[config.mk]
export PLATFORM = ihp-sg13g2
export DESIGN_NAME = component_decode_sequencer
export DESIGN_NICKNAME = d
export VERILOG_FILES = /design/src/rtl/component_decode_sequencer_pkg.sv /design/src/rtl/component_decode_position_counter.sv /design/src/rtl/component_decode_sequencer.sv
export SDC_FILE = /design/constraint.sdc
export NUM_CORES = 1
export LEC_CHECK = 0
export BUFFER_PORTS_ARGS = -buffer_cell sg13g2_buf_2
export CAP_MARGIN = 20
export CORE_ASPECT_RATIO = 1.4
export CORE_MARGIN = 24
export CORE_UTILIZATION = 65
export CTS_CLUSTER_SIZE = 5
export DETAILED_ROUTE_END_ITERATION = 10
export GPL_TIMING_DRIVEN = 0
export PLACE_DENSITY = 0.95
export SLEW_MARGIN = 0
export SYNTH_ARGS = -nofsm -noshare
export SYNTH_HDL_FRONTEND = slang
export SYNTH_SLANG_ARGS = --single-unit
[constraint.sdc]
create_clock -name clock -period 10.6 [get_ports clock]
set_clock_uncertainty 0.1 [all_clocks]
set_input_delay 2.65 -clock clock [delete_from_list [all_inputs] [get_ports clock]]
set_output_delay 2.65 -clock clock [all_outputs]
set_load 0.01 [all_outputs]
[src/rtl/component_decode_sequencer_pkg.sv]
// Shared types and constants for the component decode sequencer.
// State encodings, AC coefficients per 8x8 block, and the AC scan length helper.
package component_decode_sequencer_pkg;

   typedef enum logic [2:0] {
      SEQ_IDLE  = 3'd0,
      SEQ_DC    = 3'd1,
      SEQ_AC    = 3'd2,
      SEQ_DRAIN = 3'd3,
      SEQ_DONE  = 3'd4
   } seq_state_e;

   localparam int unsigned AC_PER_BLOCK     = 63;
   localparam int unsigned DEF_MAX_BLOCKS   = 32;
   localparam int unsigned DEF_IDCT_LATENCY = 10;

   function automatic logic [31:0] ac_total(input logic [31:0] blocks);
      return blocks * 32'(AC_PER_BLOCK);
   endfunction

endpackage

[src/rtl/component_decode_position_counter.sv]
// AC scan position register with next-position adder and overrun/complete compares.
// Total scan length is captured once when a component is accepted.
module component_decode_position_counter
   import component_decode_sequencer_pkg::*;
(
   input  logic        clock,
   input  logic        reset_n,
   input  logic        clear_i,
   input  logic [31:0] block_num_i,
   input  logic        advance_i,
   input  logic [5:0]  run_i,
   output logic [31:0] pos_o,
   output logic        overrun_o,
   output logic        complete_o
);

   logic [31:0] pos_q, pos_d;
   logic [31:0] total_q;
   logic [31:0] next_pos;

   assign next_pos   = pos_q + {26'd0, run_i} + 32'd1;
   assign overrun_o  = next_pos > total_q;
   assign complete_o = next_pos == total_q;
   assign pos_o      = pos_q;

   // Position only moves on a pair that stays strictly inside the scan.
   always_comb begin
      pos_d = pos_q;
      if (clear_i) begin
         pos_d = '0;
      end else if (advance_i && (next_pos < total_q)) begin
         pos_d = next_pos;
      end
   end

   always_ff @(posedge clock or negedge reset_n) begin
      if (!reset_n) begin
         pos_q   <= '0;
         total_q <= '0;
      end else begin
         pos_q <= pos_d;
         if (clear_i) begin
            total_q <= ac_total(block_num_i);
         end
      end
   end

endmodule

[src/rtl/component_decode_sequencer.sv]
// Sequences DC VLD, AC VLD, then IDCT drain for one slice component.
// Advances on VLD valid strobes; all outputs are registered.
module component_decode_sequencer
   import component_decode_sequencer_pkg::*;
#(
   parameter int unsigned MAX_BLOCKS   = DEF_MAX_BLOCKS,
   parameter int unsigned IDCT_LATENCY = DEF_IDCT_LATENCY
) (
   input  logic        clock,
   input  logic        reset_n,
   input  logic        start,
   input  logic [31:0] block_num,
   output logic        dc_vld_enable,
   input  logic        dc_vld_valid,
   output logic [31:0] dc_vld_counter,
   output logic        ac_vld_enable,
   input  logic        ac_vld_valid,
   input  logic [5:0]  ac_vld_run,
   output logic [31:0] ac_vld_counter,
   input  logic        slice_end,
   output logic        idct_start,
   output logic        busy,
   output logic        done,
   output logic        error
);

   seq_state_e  state_q;
   logic [31:0] blocks_q;
   logic [31:0] dc_cnt_q;
   logic [31:0] drain_q;
   logic        dc_en_q, ac_en_q, idct_q, busy_q, done_q, error_q;
   logic        accept, ac_step, overrun, complete;

   assign accept  = (state_q == SEQ_IDLE) && start;
   assign ac_step = (state_q == SEQ_AC) && ac_vld_valid;

   component_decode_position_counter u_pos (
      .clock       (clock),
      .reset_n     (reset_n),
      .clear_i     (accept),
      .block_num_i (block_num),
      .advance_i   (ac_step),
      .run_i       (ac_vld_run),
      .pos_o       (ac_vld_counter),
      .overrun_o   (overrun),
      .complete_o  (complete)
   );

   always_ff @(posedge clock or negedge reset_n) begin
      if (!reset_n) begin
         state_q  <= SEQ_IDLE;
         blocks_q <= '0;
         dc_cnt_q <= '0;
         drain_q  <= '0;
         dc_en_q  <= 1'b0;
         ac_en_q  <= 1'b0;
         idct_q   <= 1'b0;
         busy_q   <= 1'b0;
         done_q   <= 1'b0;
         error_q  <= 1'b0;
      end else begin
         idct_q <= 1'b0;
         done_q <= 1'b0;
         case (state_q)
            SEQ_IDLE: begin
               if (start) begin
                  blocks_q <= block_num;
                  dc_cnt_q <= '0;
                  error_q  <= 1'b0;
                  busy_q   <= 1'b1;
                  if (block_num == 32'd0) begin
                     state_q <= SEQ_DONE;
                     done_q  <= 1'b1;
                  end else if (block_num > 32'(MAX_BLOCKS)) begin
                     error_q <= 1'b1;
                     state_q <= SEQ_DONE;
                     done_q  <= 1'b1;
                  end else begin
                     state_q <= SEQ_DC;
                     dc_en_q <= 1'b1;
                  end
               end
            end
            SEQ_DC: begin
               if (dc_vld_valid) begin
                  if (dc_cnt_q == blocks_q - 32'd1) begin
                     state_q <= SEQ_AC;
                     dc_en_q <= 1'b0;
                     ac_en_q <= 1'b1;
                  end else begin
                     dc_cnt_q <= dc_cnt_q + 32'd1;
                  end
               end
            end
            SEQ_AC: begin
               // A pair arriving with slice_end is still checked for overrun first.
               if (ac_vld_valid && overrun) begin
                  error_q <= 1'b1;
                  ac_en_q <= 1'b0;
                  state_q <= SEQ_DONE;
                  done_q  <= 1'b1;
               end else if ((ac_vld_valid && complete) || slice_end) begin
                  ac_en_q <= 1'b0;
                  idct_q  <= 1'b1;
                  drain_q <= 32'(IDCT_LATENCY) + blocks_q - 32'd1;
                  state_q <= SEQ_DRAIN;
               end
            end
            SEQ_DRAIN: begin
               if (drain_q == 32'd0) begin
                  state_q <= SEQ_DONE;
                  done_q  <= 1'b1;
               end else begin
                  drain_q <= drain_q - 32'd1;
               end
            end
            SEQ_DONE: begin
               state_q <= SEQ_IDLE;
               busy_q  <= 1'b0;
            end
            default: begin
               state_q <= SEQ_IDLE;
               busy_q  <= 1'b0;
               dc_en_q <= 1'b0;
               ac_en_q <= 1'b0;
            end
         endcase
      end
   end

   assign dc_vld_enable  = dc_en_q;
   assign dc_vld_counter = dc_cnt_q;
   assign ac_vld_enable  = ac_en_q;
   assign idct_start     = idct_q;
   assign busy           = busy_q;
   assign done           = done_q;
   assign error          = error_q;

endmodule
[ihp-sg13g2_excerpts/config.mk]
# Excerpt of ihp-sg13g2/config.mk
# The design's config.mk overrides what is set with ?=.
export DONT_USE_CELLS += \
sg13g2_lgcp_1 \
sg13g2_sighold \
sg13g2_slgcp_1 \
sg13g2_dfrbp_2
export IO_PLACER_V ?= Metal2
export IO_PLACER_H ?= Metal3
export CORE_MARGIN ?= 17.5
export PLACE_DENSITY ?= 0.65
export MIN_ROUTING_LAYER    ?= Metal2
export MAX_ROUTING_LAYER    ?= Metal5
[ihp-sg13g2_excerpts/tech.lef]
# Excerpt of ihp-sg13g2/lef/sg13g2_tech.lef
LAYER Metal1
  TYPE ROUTING ;
  DIRECTION HORIZONTAL ;
  PITCH 0.42 ;
  WIDTH 0.16 ;
END Metal1
LAYER Metal2
  TYPE ROUTING ;
  DIRECTION VERTICAL ;
  PITCH 0.48 ;
  WIDTH 0.20 ;
END Metal2
LAYER Metal3
  TYPE ROUTING ;
  DIRECTION HORIZONTAL ;
  PITCH 0.42 ;
  WIDTH 0.20 ;
END Metal3
LAYER Metal4
  TYPE ROUTING ;
  DIRECTION VERTICAL ;
  PITCH 0.48 ;
  WIDTH 0.20 ;
END Metal4
LAYER Metal5
  TYPE ROUTING ;
  DIRECTION HORIZONTAL ;
  PITCH 0.42 ;
  WIDTH 0.20 ;
END Metal5
# Excerpt of ihp-sg13g2/lef/sg13g2_stdcell.lef
SITE CoreSite
  CLASS CORE ;
  SIZE 0.48 BY 3.78 ;
END CoreSite
[ihp-sg13g2_excerpts/setRC.tcl]
# Excerpt of ihp-sg13g2/setRC.tcl
# kohm/um and pF/um, for estimates until the routed wires are extracted.
set_layer_rc -layer Metal2 -resistance 2.53519E-03 -capacitance 1.69121E-04
set_layer_rc -layer Metal3 -resistance 1.54329E-03 -capacitance 1.82832E-04
set_layer_rc -layer Metal4 -resistance 6.31424E-04 -capacitance 1.66454E-04
set_layer_rc -layer Metal5 -resistance 6.84051E-04 -capacitance 8.57431E-05
set_wire_rc -signal -resistance 2.07259E-03 -capacitance 1.73072E-04
set_wire_rc -clock -resistance 2.48603E-03 -capacitance 1.44812E-04
[ihp-sg13g2_excerpts/cells.lib]
/* Parts of the Liberty data used for synthesis and timing (excerpt, values as in the source). It
   holds, for a selection of cell families, the type with the most total area after synthesis of the
   first run. Some cells of the worst setup path after synthesis of the first run are included. Some
   of that path's arcs have their delay table, with only the index points near the path's slews and
   loads. Of an arc's conditions, only those that set its delay on the path are kept. Everything
   else is left out. */
/* ihp-sg13g2/lib/sg13g2_stdcell_typ_1p20V_25C.lib */
library (sg13g2_stdcell_typ_1p20V_25C) {
  delay_model : table_lookup;
  capacitive_load_unit (1,pf);
  leakage_power_unit : "1pW";
  time_unit : "1ns";
  voltage_unit : "1V";
  input_threshold_pct_fall : 50;
  input_threshold_pct_rise : 50;
  nom_temperature : 25;
  nom_voltage : 1.2;
  output_threshold_pct_fall : 50;
  output_threshold_pct_rise : 50;
  slew_lower_threshold_pct_fall : 20;
  slew_lower_threshold_pct_rise : 20;
  slew_upper_threshold_pct_fall : 80;
  slew_upper_threshold_pct_rise : 80;
  operating_conditions (sg13g2_stdcell_typ_1p20V_25C) {
    process : 1;
    temperature : 25;
    voltage : 1.2;
  }
  lu_table_template (TIMING_DELAY_7x7ds1) {
    variable_1 : input_net_transition;
    variable_2 : total_output_net_capacitance;
  }
  cell (sg13g2_a221oi_1) {
    area : 14.5152;
    pin (Y) {
      direction : "output";
      function : "!((A1*A2)+(B1*B2)+C1)";
      max_capacitance : 0.3;
      timing () {
        related_pin : "A2";
        timing_sense : negative_unate;
        timing_type : combinational;
        when : "(A1 * B1 * !B2 * !C1)";
        cell_rise (TIMING_DELAY_7x7ds1) {
          index_1 ("0.0186, 0.0966, 0.174");
          index_2 ("0.001, 0.0234");
          values ( \
            "0.118621, 0.318279", \
            "0.148888, 0.349803", \
            "0.16945, 0.373222" \
          );
        }
      }
    }
    pin (A1) {
      direction : "input";
      capacitance : 0.00296655;
      rise_capacitance : 0.00294125;
      fall_capacitance : 0.00299185;
    }
    pin (A2) {
      direction : "input";
      capacitance : 0.00300247;
      rise_capacitance : 0.00305076;
      fall_capacitance : 0.00295419;
    }
    pin (B1) {
      direction : "input";
      capacitance : 0.00292453;
      rise_capacitance : 0.00291621;
      fall_capacitance : 0.00293285;
    }
    pin (B2) {
      direction : "input";
      capacitance : 0.00302059;
      rise_capacitance : 0.00308525;
      fall_capacitance : 0.00295594;
    }
    pin (C1) {
      direction : "input";
      capacitance : 0.0028559;
      rise_capacitance : 0.00293337;
      fall_capacitance : 0.00277843;
    }
  }
  cell (sg13g2_and4_1) {
    area : 14.5152;
    pin (X) {
      direction : "output";
      function : "(A*B*C*D)";
      max_capacitance : 0.3;
      timing () {
        related_pin : "C";
        timing_sense : positive_unate;
        timing_type : combinational;
        cell_fall (TIMING_DELAY_7x7ds1) {
          index_1 ("0.0186, 0.0966");
          index_2 ("0.001, 0.0234");
          values ( \
            "0.072987, 0.131599", \
            "0.111721, 0.171103" \
          );
        }
      }
    }
    pin (A) {
      direction : "input";
      capacitance : 0.00236977;
      rise_capacitance : 0.0023564;
      fall_capacitance : 0.00238314;
    }
    pin (B) {
      direction : "input";
      capacitance : 0.00249579;
      rise_capacitance : 0.00253026;
      fall_capacitance : 0.00246131;
    }
    pin (C) {
      direction : "input";
      capacitance : 0.00249119;
      rise_capacitance : 0.00253497;
      fall_capacitance : 0.00244741;
    }
    pin (D) {
      direction : "input";
      capacitance : 0.00249915;
      rise_capacitance : 0.00255237;
      fall_capacitance : 0.00244592;
    }
  }
  cell (sg13g2_buf_1) {
    area : 7.2576;
    cell_leakage_power : 110.317;
    pin (X) {
      direction : "output";
      function : "A";
      max_capacitance : 0.3;
    }
    pin (A) {
      direction : "input";
      capacitance : 0.00226339;
      rise_capacitance : 0.00229273;
      fall_capacitance : 0.00223405;
    }
  }
  cell (sg13g2_buf_4) {
    area : 14.5152;
    pin (X) {
      direction : "output";
      function : "A";
      max_capacitance : 1.2;
      timing () {
        related_pin : "A";
        timing_sense : positive_unate;
        timing_type : combinational;
        cell_rise (TIMING_DELAY_7x7ds1) {
          index_1 ("0.0186, 0.0966");
          index_2 ("0.001, 0.0936");
          values ( \
            "0.0708627, 0.146472", \
            "0.112562, 0.189354" \
          );
        }
      }
    }
    pin (A) {
      direction : "input";
      capacitance : 0.00370215;
      rise_capacitance : 0.0038592;
      fall_capacitance : 0.00354511;
    }
  }
  cell (sg13g2_dfrbpq_1) {
    area : 48.9888;
    cell_leakage_power : 510.516;
    pin (Q) {
      direction : "output";
      function : "IQ";
      max_capacitance : 0.3;
    }
    pin (CLK) {
      direction : "input";
      capacitance : 0.00276968;
      rise_capacitance : 0.00296935;
      fall_capacitance : 0.00253673;
    }
    pin (D) {
      direction : "input";
      capacitance : 0.00141962;
      rise_capacitance : 0.00140953;
      fall_capacitance : 0.00142972;
    }
    pin (RESET_B) {
      direction : "input";
      capacitance : 0.00508666;
      rise_capacitance : 0.00509659;
      fall_capacitance : 0.00507838;
    }
    ff (IQ,IQN) {
      clear : "RESET_B'";
      clocked_on : "CLK";
      next_state : "D";
    }
  }
  cell (sg13g2_nand3_1) {
    area : 9.072;
    pin (Y) {
      direction : "output";
      function : "!(A*B*C)";
      max_capacitance : 0.3;
      timing () {
        related_pin : "A";
        timing_sense : negative_unate;
        timing_type : combinational;
        cell_fall (TIMING_DELAY_7x7ds1) {
          index_1 ("0.0186, 0.0966, 0.174, 0.3294");
          index_2 ("0.001, 0.0234, 0.039");
          values ( \
            "0.0439296, 0.180243, 0.273306", \
            "0.0694206, 0.217081, 0.310674", \
            "0.0856332, 0.252329, 0.347774", \
            "0.108146, 0.311207, 0.416124" \
          );
        }
      }
    }
    pin (A) {
      direction : "input";
      capacitance : 0.00287977;
      rise_capacitance : 0.00291574;
      fall_capacitance : 0.0028438;
    }
    pin (B) {
      direction : "input";
      capacitance : 0.00300949;
      rise_capacitance : 0.00311491;
      fall_capacitance : 0.00290407;
    }
    pin (C) {
      direction : "input";
      capacitance : 0.00297917;
      rise_capacitance : 0.00310025;
      fall_capacitance : 0.00285809;
    }
  }
  cell (sg13g2_nor4_2) {
    area : 21.7728;
    pin (Y) {
      direction : "output";
      function : "!(A+B+C+D)";
      max_capacitance : 0.6;
      timing () {
        related_pin : "A";
        timing_sense : negative_unate;
        timing_type : combinational;
        cell_rise (TIMING_DELAY_7x7ds1) {
          index_1 ("0.0186, 0.0966");
          index_2 ("0.001, 0.0468, 0.078");
          values ( \
            "0.111204, 0.386114, 0.570494", \
            "0.13666, 0.41212, 0.597162" \
          );
        }
      }
    }
    pin (A) {
      direction : "input";
      capacitance : 0.00575888;
      rise_capacitance : 0.00569235;
      fall_capacitance : 0.0058254;
    }
    pin (B) {
      direction : "input";
      capacitance : 0.00571716;
      rise_capacitance : 0.00569981;
      fall_capacitance : 0.0057345;
    }
    pin (C) {
      direction : "input";
      capacitance : 0.00567206;
      rise_capacitance : 0.00570015;
      fall_capacitance : 0.00564397;
    }
    pin (D) {
      direction : "input";
      capacitance : 0.00553397;
      rise_capacitance : 0.00571868;
      fall_capacitance : 0.00534926;
    }
  }
  cell (sg13g2_o21ai_1) {
    area : 9.072;
    cell_leakage_power : 126.64;
    pin (Y) {
      direction : "output";
      function : "!((A1+A2)*B1)";
      max_capacitance : 0.3;
      timing () {
        related_pin : "A1";
        timing_sense : negative_unate;
        timing_type : combinational;
        cell_fall (TIMING_DELAY_7x7ds1) {
          index_1 ("0.0186, 0.0966, 0.174");
          index_2 ("0.001, 0.0234");
          values ( \
            "0.0463427, 0.141384", \
            "0.0732122, 0.176555", \
            "0.089886, 0.206298" \
          );
        }
      }
    }
    pin (A1) {
      direction : "input";
      capacitance : 0.00337155;
      rise_capacitance : 0.00346418;
      fall_capacitance : 0.00327892;
    }
    pin (A2) {
      direction : "input";
      capacitance : 0.0033406;
      rise_capacitance : 0.00352754;
      fall_capacitance : 0.00315366;
    }
    pin (B1) {
      direction : "input";
      capacitance : 0.00320963;
      rise_capacitance : 0.00329962;
      fall_capacitance : 0.00311964;
    }
  }
  cell (sg13g2_xnor2_1) {
    area : 14.5152;
    cell_leakage_power : 194.767;
    pin (Y) {
      direction : "output";
      function : "!(A^B)";
      max_capacitance : 0.3;
    }
    pin (A) {
      direction : "input";
      capacitance : 0.00562179;
      rise_capacitance : 0.00565498;
      fall_capacitance : 0.0055886;
    }
    pin (B) {
      direction : "input";
      capacitance : 0.00508831;
      rise_capacitance : 0.00510961;
      fall_capacitance : 0.00506701;
    }
  }
}
==> Word-level counts from Yosys, hierarchy flattened <==
Cells that the tools add are included.
{ "word_totals": {"ff_bits": 169, "in_bits": 44} }
{ "classes": {"n_addsub": 7, "multipliers": 1, "magnitude_cmp": 3, "n_eq_ne": 18, "n_mux": 45, "bitwise": 3, "n_reduce_logical": 24} }
{ "ops": {"columns": ["operator", "n"], "rows": [
  ["$mux 32", 8],
  ["$pmux 32 s2", 2],
  ["$sub 32x1->32 const B", 3],
  ["$add 32x1->32 const B", 2],
  ["$eq 32x32->1", 2],
  ["$logic_not 32->1", 2],
  ["$add 32x6->32", 1],
  ["$add 4x32->32 const A", 1],
  ["$gt 32x32->1", 1],
  ["$gt 32x6->1 const B", 1],
  ["$lt 32x32->1", 1],
  ["$mul 32x6->32 const B", 1],
  ["$mux 3", 8],
  ["$mux 1", 21],
  ["$ne 2x2->1 const B", 9],
  ["$pmux 3 s4", 1],
  ["$reduce_and 4->1", 3],
  ["$pmux 1 s3", 3],
  ["$reduce_or 3->1", 3],
  ["$reduce_bool 2->1", 4],
  ["$eq 3x2->1 const B", 2],
  ["$reduce_and 6->1", 1],
  ["$logic_and 1x1->1", 5],
  ["$reduce_and 5->1", 1],
  ["other kinds (10)", 15]
]} }

==> Longest topological paths before layout <==
Gate-level depths: netlist of the first run.
{ "depth": {"word_depth": 8, "mapped_depth": 31, "ltp_nobuf": 21} }

==> By module <==
From an unflattened synthesis of the first run, not the netlist that was laid out.
{ "unflattened": {"cells_unflattened": 2593, "hier_area_um2": 32387.1} }
{ "by_module_without_submodules": {"columns": ["module", "instances", "cells_per_inst", "area_each_um2"], "rows": [
  ["component_decode_position_counter", 1, 1678, 19004.7],
  ["component_decode_sequencer", 1, 915, 13382.4]
]} }

==> Least setup slack after synthesis of the first run <==
Ideal clock, no wire load.
{ "synth_path": {"path_kind": "input to register", "start": "input port block_num[9]", "end": "register u_pos.total_q[30]", "setup_time_ns": 0.125, "arrival_ns": 5.727, "t_required_ns": 10.375, "setup_slack_ns": 4.648, "cell_stages": 27, "n_path_buf": 6, "path_cell_list": "buf_4 > xnor2_1 > buf_4 > xnor2_1 > buf_4 > o21ai_1 > nor4_1 > a21oi_1 > nor2_1 > or2_1 > buf_1 > and4_1 > o21ai_1 > buf_2 > nand3_1 > nand4_1 > a22oi_1 > nor4_1 > o21ai_1 > nand3_1 > buf_2 > and4_1 > nor4_2 > nand4_1 > a221oi_1 > a21o_1 > nand3_1"} }
{ "synth_between": {"elab_chain_len": 1} }
{ "synth_rtl": {"columns": ["item", "line_no", "text"], "rows": [
  ["start, declared", "component_decode_sequencer.sv:12", "input logic [31:0] block_num,"],
  ["$mul 32x6->32", "component_decode_sequencer_pkg.sv:18", "return blocks * 32'(AC_PER_BLOCK);"],
  ["end signal, assigned", "component_decode_position_counter.sv:43", "total_q <= ac_total(block_num_i);"],
  ["end, declared", "component_decode_position_counter.sv:18", "logic [31:0] total_q;"]
]} }
Every way passes these cells.
A chain may end at the register's enable or synchronous reset.

==> Worst setup path in the final report of the first run <==
{ "layout_path": {"start": "input port ac_vld_run[0]", "end": "register u_pos.pos_q[30], in the netlist u_pos.pos_o[30]"} }
{ "layout_between": {"elab_chain_len": 5, "elab_cells_between_ends": 7} }
{ "layout_rtl": {"columns": ["item", "line_no", "text"], "rows": [
  ["start, declared", "component_decode_sequencer.sv:18", "input logic [5:0] ac_vld_run,"],
  ["$add 32x6->32 (*)", "component_decode_position_counter.sv:21", "assign next_pos = pos_q + {26'd0, run_i} + 32'd1;"],
  ["$add 32x1->32 (*)", "component_decode_position_counter.sv:21", null],
  ["$lt 32x32->1", "component_decode_position_counter.sv:31", "end else if (advance_i && (next_pos < total_q)) begin"],
  ["$logic_and 1x1->1", "component_decode_position_counter.sv:31", null],
  ["$reduce_bool 2->1 (no source line)", null, null],
  ["end signal, assigned", "component_decode_position_counter.sv:41", "pos_q <= pos_d;"],
  ["end, declared", "component_decode_position_counter.sv:17", "logic [31:0] pos_q, pos_d;"]
]} }
Every way passes the cells marked *; elsewhere a longest branch is shown, timed or not. The select of a mux whose other input is x is not followed.

==> Cells and area after synthesis of the first run, for the excerpt's cell types <==
{ "synth_cell_usage": {"columns": ["lib_cell", "n", "area_um2"], "rows": [
  ["dfrbpq_1", 168, 8230.1],
  ["xnor2_1", 230, 3338.5],
  ["o21ai_1", 305, 2767.0],
  ["buf_1", 226, 1640.2],
  ["nand3_1", 85, 771.1],
  ["a221oi_1", 22, 319.3],
  ["buf_4", 18, 261.3],
  ["and4_1", 13, 188.7],
  ["nor4_2", 6, 130.6],
  ["other types (29)", 1432, 13311.8],
  ["all cells", 2505, 30958.7]
]} }

==> Slew, load and delay along the worst setup path after synthesis of the first run <==
Ideal clock, no wire load.
{ "synth_path_start": {"path_kind": "input to register", "port_arrival_ns": 2.6500} }
{ "synth_path_arcs": {"columns": ["lib_cell", "pins", "edges", "in_slew_ns", "fanout", "output_load_pF", "arc_delay_ns", "t_out_ns"], "rows": [
  ["buf_4", "A->X", "rise->rise", 0.0000, 5, 0.0192, 0.0758, 2.7258],
  ["xnor2_1", "A->Y", "rise->rise", 0.0358, 1, 0.0039, 0.0884, 2.8142],
  ["buf_4", "A->X", "rise->rise", 0.0647, 9, 0.0273, 0.1172, 2.9314],
  ["xnor2_1", "B->Y", "rise->rise", 0.0456, 1, 0.0039, 0.0878, 3.0192],
  ["buf_4", "A->X", "rise->rise", 0.0662, 8, 0.0275, 0.1182, 3.1374],
  ["o21ai_1", "A1->Y", "rise->fall", 0.0459, 1, 0.0030, 0.0643, 3.2017],
  ["nor4_1", "C->Y", "fall->rise", 0.0405, 3, 0.0116, 0.2316, 3.4332],
  ["a21oi_1", "A1->Y", "rise->fall", 0.2536, 1, 0.0028, 0.1116, 3.5448],
  ["nor2_1", "B->Y", "fall->rise", 0.0765, 5, 0.0168, 0.1526, 3.6975],
  ["or2_1", "A->X", "rise->rise", 0.1594, 1, 0.0023, 0.1168, 3.8143],
  ["buf_1", "A->X", "rise->rise", 0.0257, 3, 0.0083, 0.0740, 3.8883],
  ["and4_1", "A->X", "rise->rise", 0.0438, 1, 0.0033, 0.1320, 4.0204],
  ["(+3 left out)", null, null, null, null, null, null, null],
  ["nand4_1", "B->Y", "rise->fall", 0.0670, 2, 0.0057, 0.1252, 4.3420],
  ["a22oi_1", "A1->Y", "fall->rise", 0.1089, 1, 0.0030, 0.0970, 4.4390],
  ["nor4_1", "B->Y", "rise->fall", 0.0692, 3, 0.0117, 0.0813, 4.5204],
  ["o21ai_1", "A2->Y", "fall->rise", 0.0618, 3, 0.0080, 0.1251, 4.6455],
  ["nand3_1", "A->Y", "rise->fall", 0.1189, 1, 0.0026, 0.0849, 4.7304],
  ["buf_2", "A->X", "fall->fall", 0.0638, 4, 0.0114, 0.0962, 4.8265],
  ["and4_1", "C->X", "fall->fall", 0.0322, 1, 0.0058, 0.0924, 4.9189],
  ["nor4_2", "A->Y", "fall->rise", 0.0327, 6, 0.0185, 0.2210, 5.1400],
  ["nand4_1", "B->Y", "rise->fall", 0.2152, 1, 0.0030, 0.1404, 5.2803],
  ["a221oi_1", "A2->Y", "fall->rise", 0.0951, 3, 0.0112, 0.2396, 5.5200],
  ["a21o_1", "A2->X", "rise->rise", 0.2078, 1, 0.0029, 0.1563, 5.6763],
  ["nand3_1", "A->Y", "rise->fall", 0.0316, 1, 0.0014, 0.0508, 5.7271]
]} }
{ "synth_path_end": {"arrival_ns": 5.7271, "t_required_ns": 10.3747, "setup_slack_ns": 4.6476} }

==> flow_metrics.tcl, run 1 <==
set metrics [dict create \
    status "finished, violations left" \
    violations "fanout limit" \
    syn_avg_cell_area_um2 12.4 \
    hold_buffers 0 \
    cts_resized 0 \
    cts_setup_buffers 0 \
    antenna_cells 0 \
    die_h_um 306 \
    finalSetupViolations 0 \
    worst_setup_path_start_kind "primary input" \
    yosysWarnings 1 \
    first_pass_iters 5 \
    vias 20051 \
    period_share 0.644 \
    antenna_found_initial 0 \
    grt_overflow 0 \
    hpwl_um 62200 \
    utilization 0.734 \
    initial_core_util 0.663 \
    synth_cell_types 38 \
    cts_max_level 5 \
    synth-seq-cells 168 \
    drt-initial-drc-count 2405 \
    multi_input_area_um2 19500 \
    grt_max_degree 17 \
    cts_root_buf "buf_8" \
    report.final.slew_viol_count 0 \
    route.detailed.drc 0 \
    critPathCaptureType "flip-flop" \
    rsz0062_at_grt "false" \
    insertion_delay_ps 380 \
    clkTransAtPathRegs_ps 30 \
    numCtsBuffers 49 \
    tritoncts "done" \
    fillers 2061 \
    cp_data_arrival_time_ps 6990 \
    fin_crit_ps 6830 \
    final_nets 2819 \
    grtUsageTotal 0.147 \
    clockBufferDepth 3 \
    worstPathRequired_ps 10760 \
    worst_path_most_repeated_cell "buf_1" \
    slowest_delay_ps 290 \
    syn_to_final_growth_pct 10.6 \
    p_leak_nw 1020 \
    die_w_um 232 \
    ys.flop_type "dfrbpq_1" \
    drive_gt1_frac 0.0838 \
    gp_congestion 0.526 \
    worstSetupPathType "primary input to flip-flop" \
    tap_cells 0 \
    core.rowCount 67 \
    slew_headroom 0.791 \
    viasPerCell 7.21 \
    drv_fanout 1 \
    synthCells 2505 \
    tns_ps 0 \
    dieArea_um2 71200 \
    grt_pass1_vias 17900 \
    regArea_um2 8230 \
    worst_pin_slew_ps 524 \
    routedWlPerCell_um 29.2 \
    drt-total-wl_um 81300 \
    core_um2 46700 \
    cp_max_fo 8 \
    grt_pass1_wl_um 125000 \
    portBuffers 85 \
    peakVddDrop_mv 1.64 \
    io_pins 114 \
    hold_violations 0 \
    syn_area_um2 31000 \
    clock_sinks 168 \
    holdCritPathClass "flip-flop to flip-flop" \
    drv_cap 0 \
    synth_nets 2549 \
    clock.fmax_ghz 0.146 \
    ys_seq_area_frac 0.266 \
    slowest_stage "o21ai_1" \
    p_per_area_nw_per_um2 73.1 \
    ant_nets 0 \
]
[through the flow]
step	power, mW	instances	worst slack [ps]	instance area, µm²	hold WS, ps
floorplan	1.59	2505	4650	31000	163
global placement	1.74	2590	4040	31700	177
detailed placement	1.79	2724	3610	32700	188
CTS	2.48	2781	3970	34300	198
global route	2.60	2781	3530	34300	211
finish	2.50	2781	3770	34300	194
[worst paths after layout]
| check | start | end | slack (ps) | cells after the start |
|---|---|---|---|---|
| setup / recovery | ac_vld_run[0] | u_pos.pos_o[30]$_DFFE_PN0P_ | 3770 | 28 |
| setup reg to reg | blocks_q[0]$_DFFE_PN0P_ | dc_vld_counter[31]$_DFFE_PN0P_ | 5850 | 31 |
| max in group asynchronous | reset_n | done$_DFF_PN0_ | 6830 | 6 |
| hold reg to reg | dc_vld_enable$_DFFE_PN0P_ | dc_vld_enable$_DFFE_PN0P_ | 190 | 2 |
| hold / removal | dc_vld_enable$_DFFE_PN0P_ | dc_vld_enable$_DFFE_PN0P_ | 190 | 2 |
| min in group asynchronous | reset_n | u_pos.total_q[26]$_DFFE_PN0P_ | 2740 | 3 |
[registers in the layout, summed over array words and instances, names as in the netlist]
signal          flops
done                1
drain_q            32
busy                1
ac_vld_enable       1
error               1
state_q             3
blocks_q           32
u_pos.pos_o        32
idct_start          1
dc_vld_counter     32
dc_vld_enable       1
u_pos.total_q      31
[report_power, final]
group / internal [mW] / switching (mW) / total (mW)
Sequential: 0.940 / 0.0284 / 0.969
Combinational: 0.335 / 0.518 / 0.854
Clock: 0.450 / 0.229 / 0.680
[cells in the final DEF (no fill, tap or decap), types with 16 or more instances in the layout]
cell type / netlist / routed
nor2b_1: 43 / 43
a21o_1: 67 / 67
nor3_1: 100 / 100
buf_4: 18 / 18
and2_1: 64 / 64
xor2_1: 79 / 79
buf_1: 226 / 360
mux2_1: 31 / 31
nor2_1: 222 / 222
nand2b_1: 66 / 66
o21ai_1: 305 / 305
and3_1: 17 / 17
xnor2_1: 230 / 230
a21oi_1: 154 / 154
nand2_1: 216 / 216
a22oi_1: 60 / 60
inv_1: 112 / 120
buf_8: 7 / 40
nand4_1: 29 / 29
nor4_1: 25 / 25
dfrbpq_1: 168 / 168
or2_1: 36 / 36
a221oi_1: 22 / 22
nand3_1: 85 / 85
buf_2: 57 / 142
nand3b_1: 16 / 16
buf_16: 0 / 16
[layer usage]
layer   global-route usage  wire (µm)
Metal4              0.0386      14000
Metal2               0.390      37000
Metal5                   0        284
Metal3               0.187      30000
[Yosys cell counts, types with 57 or more instances]
master	instances	area share
a22oi_1	60	0.021
dfrbpq_1	168	0.27
buf_2	57	0.017
nor3_1	100	0.029
buf_1	226	0.053
inv_1	112	0.020
a21oi_1	154	0.045
nand3_1	85	0.025
nand2b_1	66	0.019
nor2_1	222	0.052
and2_1	64	0.019
nand2_1	216	0.051
o21ai_1	305	0.089
xnor2_1	230	0.11
a21o_1	67	0.027
xor2_1	79	0.037
[worst max-delay path, delay by kind of cell]
family / cells / cell delay (ps)
AOI/OAI and AO/OA: 15 / 2250
buffers and inverters: 10 / 1730
and+or+nand+nor: 3 / 330
[cell type report]
type                            instances  area share
Sequential cell                       168       0.240
Inverter                              114      0.0182
Buffer                                308      0.0754
Clock inverter                          8     0.00127
Clock buffer                           49      0.0439
Timing Repair Buffer                  219      0.0509
Multi-Input combinational cell       1915       0.570
[cell families after synthesis]
group	after synthesis	synth area share
simple gates	965	0.272
compound gates	609	0.194
buf+inv	422	0.104
xor+xnor	309	0.145
flops	168	0.266
mux	32	0.0194
Power figures use the tool's default switching activity.
==> run 2: changes to the inputs <==
--- a/config.mk
+++ b/config.mk
@@ -9,7 +9,7 @@
 export CAP_MARGIN = 20
 export CORE_ASPECT_RATIO = 1.4
 export CORE_MARGIN = 24
-export CORE_UTILIZATION = 65
+export CORE_UTILIZATION = 64
 export CTS_CLUSTER_SIZE = 5
 export DETAILED_ROUTE_END_ITERATION = 10
 export GPL_TIMING_DRIVEN = 0
==> constraint.sdc (replaced) <==
create_clock -name clock -period 6.53 [get_ports clock]
set_clock_uncertainty 0.1 [all_clocks]
set_input_delay 1.6325 -clock clock [delete_from_list [all_inputs] [get_ports clock]]
set_output_delay 1.6325 -clock clock [all_outputs]
set_load 0.01 [all_outputs]
==> run 2 against run 1 <==
Net effect:
- wire length is 1.2% lower
- critical path type unchanged
- clock-buffer cell count stayed put
- the flow still finishes with violations (fanout limit)
- highest routed layer unchanged
- non-clock buffer count down 2
- cell area about the same
==> flow_metrics.tcl, run 2 (synthesis gave the netlist of run 1 again) <==
set metrics [dict create \
    wl_metal2_um 37000 \
    place_ws_ps 524 \
    hpwl_um 62300 \
    syn_to_final_growth_pct 10.6 \
    cts_setup_buffers 0 \
    clockBufferDepth 3 \
    worstPathRequired_ps 6660 \
    core_um2 47700 \
    holdCritStartpoint "drain_q[4]$_DFFE_PN0P_" \
    grt_pass1_wl_um 123000 \
    fin_area_um2 34200 \
    p_leak_nw 1080 \
    critPathCaptureType "flip-flop" \
    r2r_end "dc_vld_counter[31]$_DFFE_PN0P_" \
    drv_fanout 1 \
    holdWs_ps 199 \
    grt_overflow 0 \
    clkTransAtPathRegs_ps 30 \
    ff2ff_path_depth 31 \
    die_h_um 308 \
    routedWlPerCell_um 28.9 \
    path_buf_inv 9 \
    io_pins 114 \
    grt_pass1_vias 17763 \
    p_per_area_nw_per_um2 118 \
    vias 20023 \
    slowest_delay_ps 400 \
    status "finished, violations left" \
    clock_sinks 168 \
    slew_headroom 0.811 \
    layout_commonest_cell "buf_1" \
    drv_cap 0 \
    rsz0062_at_grt "false" \
    clock.fmax_ghz 0.174 \
    cts_root_buf "buf_8" \
    route.detailed.drc 0 \
    drt-total-wl_um 80300 \
    first_pass_iters 5 \
    grtUsageTotal 0.144 \
    holdPathEnd "drain_q[4]$_DFFE_PN0P_" \
    tns_ps 0 \
    fin_crit_ps 5740 \
    report.final.slew_viol_count 0 \
    antenna_found_initial 0 \
    layout_common_cells "buf_1, o21ai_1, xnor2_1" \
    initial_core_util 0.648 \
    antenna_cells 0 \
    worst_pin_slew_ps 473 \
    wl_metal4_um 13700 \
    core.rowCount 68 \
    holdPathStages 2 \
    cp_data_arrival_time_ps 5870 \
    hold_violations 0 \
    tritoncts "done" \
    cp_max_fo 8 \
    rrSetupSlack_ps 1760 \
    r2r-start "blocks_q[2]$_DFFE_PN0P_" \
    placed_area_um2 32700 \
    viasPerCell 7.21 \
    cts_resized 0 \
    drt-initial-drc-count 2340 \
    worst_setup_path_start_kind "primary input" \
    ant_nets 0 \
    slowest_stage "nor4_1" \
    wl_metal3_um 29300 \
    layout_setup_ws_ps 791 \
    hold_buffers 0 \
    final_nets 2817 \
    drive_gt1_frac 0.0838 \
    peakVddDrop_mv 3.11 \
    cp_top_family "simple AND/OR/NAND/NOR gates" \
    dieArea_um2 72100 \
    violations "fanout limit" \
    cts_max_level 5 \
    gp_congestion 0.526 \
    numCtsBuffers 49 \
    die_w_um 234 \
    holdCritPathClass "flip-flop to flip-flop" \
    portBuffers 85 \
    finalSetupViolations 0 \
    grt_max_degree 17 \
    tap_cells 0 \
    worstSetupPathType "primary input to flip-flop" \
    period_share 0.879 \
    insertion_delay_ps 380 \
]
[run 2: area by class of cell]
cell class / count / area (µm²)
flip-flops and latches: 168 / 8230
plain buffers: 308 / 2580
multi-input cells: 1915 / 19500
clock buffers: 49 / 1500
clock inverters: 8 / 43.5
fillers: 2129 / 13500
inverters: 114 / 624
repair buffers: 217 / 1730
[run 2: how the worst max path moves through the flow]
stage	cells past startpoint	end	slack, ps	from
3_3_place_gp	25	u_pos.pos_o[27]$_DFFE_PN0P_	1000	ac_vld_run[0]
3_5_place_dp	29	u_pos.total_q[30]$_DFFE_PN0P_	520	block_num[7]
2_1_floorplan	27	u_pos.total_q[30]$_DFFE_PN0P_	1600	block_num[9]
5_1_grt	29	u_pos.total_q[30]$_DFFE_PN0P_	400	block_num[7]
6_report	29	u_pos.total_q[30]$_DFFE_PN0P_	790	block_num[7]
4_1_cts	29	u_pos.total_q[30]$_DFFE_PN0P_	900	block_num[7]
[run 2: metrics by stage]
stage          std cells  power (mW)  utilization
6_report            2779        4.04        0.717
5_1_grt             2779        4.21        0.717
4_1_cts             2779        4.00        0.717
3_3_place_gp        2590        2.83        0.665
2_1_floorplan       2505        2.57            -
3_5_place_dp        2722        2.91        0.685
[run 2: where the power goes]
part           internal [mW]  switching (mW)
Clock                  0.730           0.357
Combinational          0.544           0.839
Sequential              1.53          0.0453
[run 2: layer usage]
layer / part of all wire / vias to the layer above / GRT usage
Metal4: 0.17 / 47 / 0.0374
Metal1: - / 9046 / -
Metal2: 0.46 / 9047 / 0.386
Metal5: 0.0034 / - / 0
Metal3: 0.36 / 1883 / 0.182
[run 2: worst register-to-register path: cells and delay by family, from the launching register on]
family                 cells  stage delay, ps
AND/OR/NAND/NOR           17            2870
buffers and inverters     10            1030
AO/OA/AOI/OAI              3             340
flip-flops                 1             190
multiplexers               1             130
==> run 3: changes to the inputs <==
--- a/config.mk
+++ b/config.mk
@@ -7,14 +7,16 @@
 export LEC_CHECK = 0
 export BUFFER_PORTS_ARGS = -buffer_cell sg13g2_buf_2
 export CAP_MARGIN = 20
+export CELL_PAD_IN_SITES_DETAIL_PLACEMENT = 1
+export CELL_PAD_IN_SITES_GLOBAL_PLACEMENT = 1
 export CORE_ASPECT_RATIO = 1.4
 export CORE_MARGIN = 24
-export CORE_UTILIZATION = 64
+export CORE_UTILIZATION = 49
+export CTS_CLUSTER_DIAMETER = 80
 export CTS_CLUSTER_SIZE = 5
 export DETAILED_ROUTE_END_ITERATION = 10
 export GPL_TIMING_DRIVEN = 0
 export PLACE_DENSITY = 0.95
-export SLEW_MARGIN = 0
 export SYNTH_ARGS = -nofsm -noshare
 export SYNTH_HDL_FRONTEND = slang
 export SYNTH_SLANG_ARGS = --single-unit
==> run 3 against run 2 <==
Net effect:
- worst setup slack worse by 260 ps
- clock power increased by 41%
- largest power group unchanged
- fmax fell by 4.3%
- worst hold slack improved by 0.78 ps
- power grew 13%
- wire length up 23%
- global-route usage fell by 0.15 points
- clock-buffer cell count unchanged
- register-to-register slack got worse by 220 ps
- final cell count hardly changed
- the run still ends with fanout limit unresolved
- via count is 2.6% higher
==> flow_metrics.tcl, run 3 (synthesis gave the netlist of run 1 again) <==
set metrics [dict create \
    dieArea_um2 90000 \
    grt_pass1_wl_um 149000 \
    fin_crit_ps 6000 \
    p_per_area_nw_per_um2 131 \
    utilization 0.559 \
    syn_to_final_growth_pct 12.9 \
    finalSetupViolations 0 \
    drv_fanout 1 \
    die_h_um 345 \
    viasPerCell 7.39 \
    critPathCaptureType "flip-flop" \
    io_pins 114 \
    cp_max_fo 8 \
    rrSetupSlack_ps 1540 \
    numCtsBuffers 49 \
    grt_overflow 0 \
    grt_pass1_vias 19385 \
    final_nets 2818 \
    hold_violations 0 \
    routedWlPerCell_um 35.7 \
    route.detailed.drc 0 \
    hpwl_um 71000 \
    cts_setup_buffers 0 \
    drive_gt1_frac 0.0838 \
    gp_congestion 0.505 \
    clock_sinks 168 \
    drv_cap 0 \
    grtUsageTotal 0.143 \
    worstPathRequired_ps 6610 \
    portBuffers 85 \
    violations "fanout limit" \
    p_leak_nw 1580 \
    insertion_delay_ps 300 \
    clkTransAtPathRegs_ps 20 \
    die_w_um 260 \
    antenna_found_initial 0 \
    drt-initial-drc-count 2066 \
    wl_metal2_um 50200 \
    tritoncts "done" \
    slowest_delay_ps 250 \
    status "finished, violations left" \
    tns_ps 0 \
    core.rowCount 78 \
    wl_metal3_um 35400 \
    slowest_stage "a221oi_1" \
    ant_nets 0 \
    report.final.slew_viol_count 0 \
    ff2ff_path_depth 31 \
    clock.fmax_ghz 0.167 \
    cts_root_buf "buf_16" \
    slew_headroom 0.803 \
    worst_path_most_repeated_cell "buf_1" \
    clockBufferDepth 3 \
    layout_commonest_cell "buf_1" \
    vias 20540 \
    holdWs_ps 200 \
    cts_max_level 5 \
    layout_common_cells "buf_1, o21ai_1, xnor2_1" \
    holdCritPathClass "flip-flop to flip-flop" \
    peakVddDrop_mv 3.73 \
    worst_pin_slew_ps 495 \
    first_pass_iters 5 \
    tap_cells 0 \
    holdPathStages 2 \
    worst_setup_path_start_kind "primary input" \
    worstSetupPathType "primary input to flip-flop" \
    initial_core_util 0.495 \
    rsz0062_at_grt "false" \
    cts_resized 0 \
    wl_metal4_um 13400 \
    hold_buffers 0 \
    period_share 0.919 \
    core_um2 62600 \
    grt_max_degree 17 \
    drt-total-wl_um 99200 \
    cp_data_arrival_time_ps 6080 \
]
run 3: changes by cell type in the layout (fill, tap and decap cells not counted):
cell / delta
buf_1: +1
buf_8: -33
antennanp: +1
buf_16: +33
run 3: report_power, final:
| group | total, mW | switching, mW | internal (mW) |
|---|---|---|---|
| combinational | 1.46 | 0.914 | 0.545 |
| clock | 1.54 | 0.447 | 1.09 |
| sequential | 1.58 | 0.0503 | 1.53 |
| total | 4.58 | 1.41 | 3.16 |
run 3: path summary, 6_finish.rpt:
check | startpoint | end
setup / recovery | ac_vld_run[0] | u_pos.pos_o[15]$_DFFE_PN0P_
hold / removal | drain_q[29]$_DFFE_PN0P_ | drain_q[29]$_DFFE_PN0P_
setup reg to reg | blocks_q[1]$_DFFE_PN0P_ | dc_vld_counter[31]$_DFFE_PN0P_
hold reg to reg | drain_q[29]$_DFFE_PN0P_ | drain_q[29]$_DFFE_PN0P_
max in group asynchronous | reset_n | dc_vld_counter[20]$_DFFE_PN0P_
min in group asynchronous | reset_n | u_pos.pos_o[4]$_DFFE_PN0P_
run 3: layer usage:
metal	share of wire	GRT usage
Metal4	0.14	0.0338
Metal3	0.36	0.174
Metal2	0.51	0.394
Metal5	0.0021	0
run 3: worst max-delay path: cells and delay by family:
family	cells	cell delay, ps
buf+inv	11	1820
simple gates	5	680
compound gates	14	1960
run 3: area by class of cell:
| type | count | area [µm²] |
|---|---|---|
| clock inverters | 8 | 43.5 |
| flip-flops and latches | 168 | 8230 |
| repair buffers | 218 | 1740 |
| plain buffers | 308 | 2580 |
| clock buffers | 49 | 2220 |
| multi-input cells | 1915 | 19500 |
| diodes | 1 | 5.44 |
| fillers | 4644 | 27600 |
| inverters | 114 | 624 |
run 3: through the flow:
step                setup WS [ps]  cells  cell area [µm²]  power, mW
floorplan                    1600   2505            31000       2.57
global placement              904   2590            31700       2.86
detailed placement            420   2723            32700       2.96
CTS                           669   2780            35000       4.54
global route                  185   2780            35000       4.75
finish                        531   2781            35000       4.58
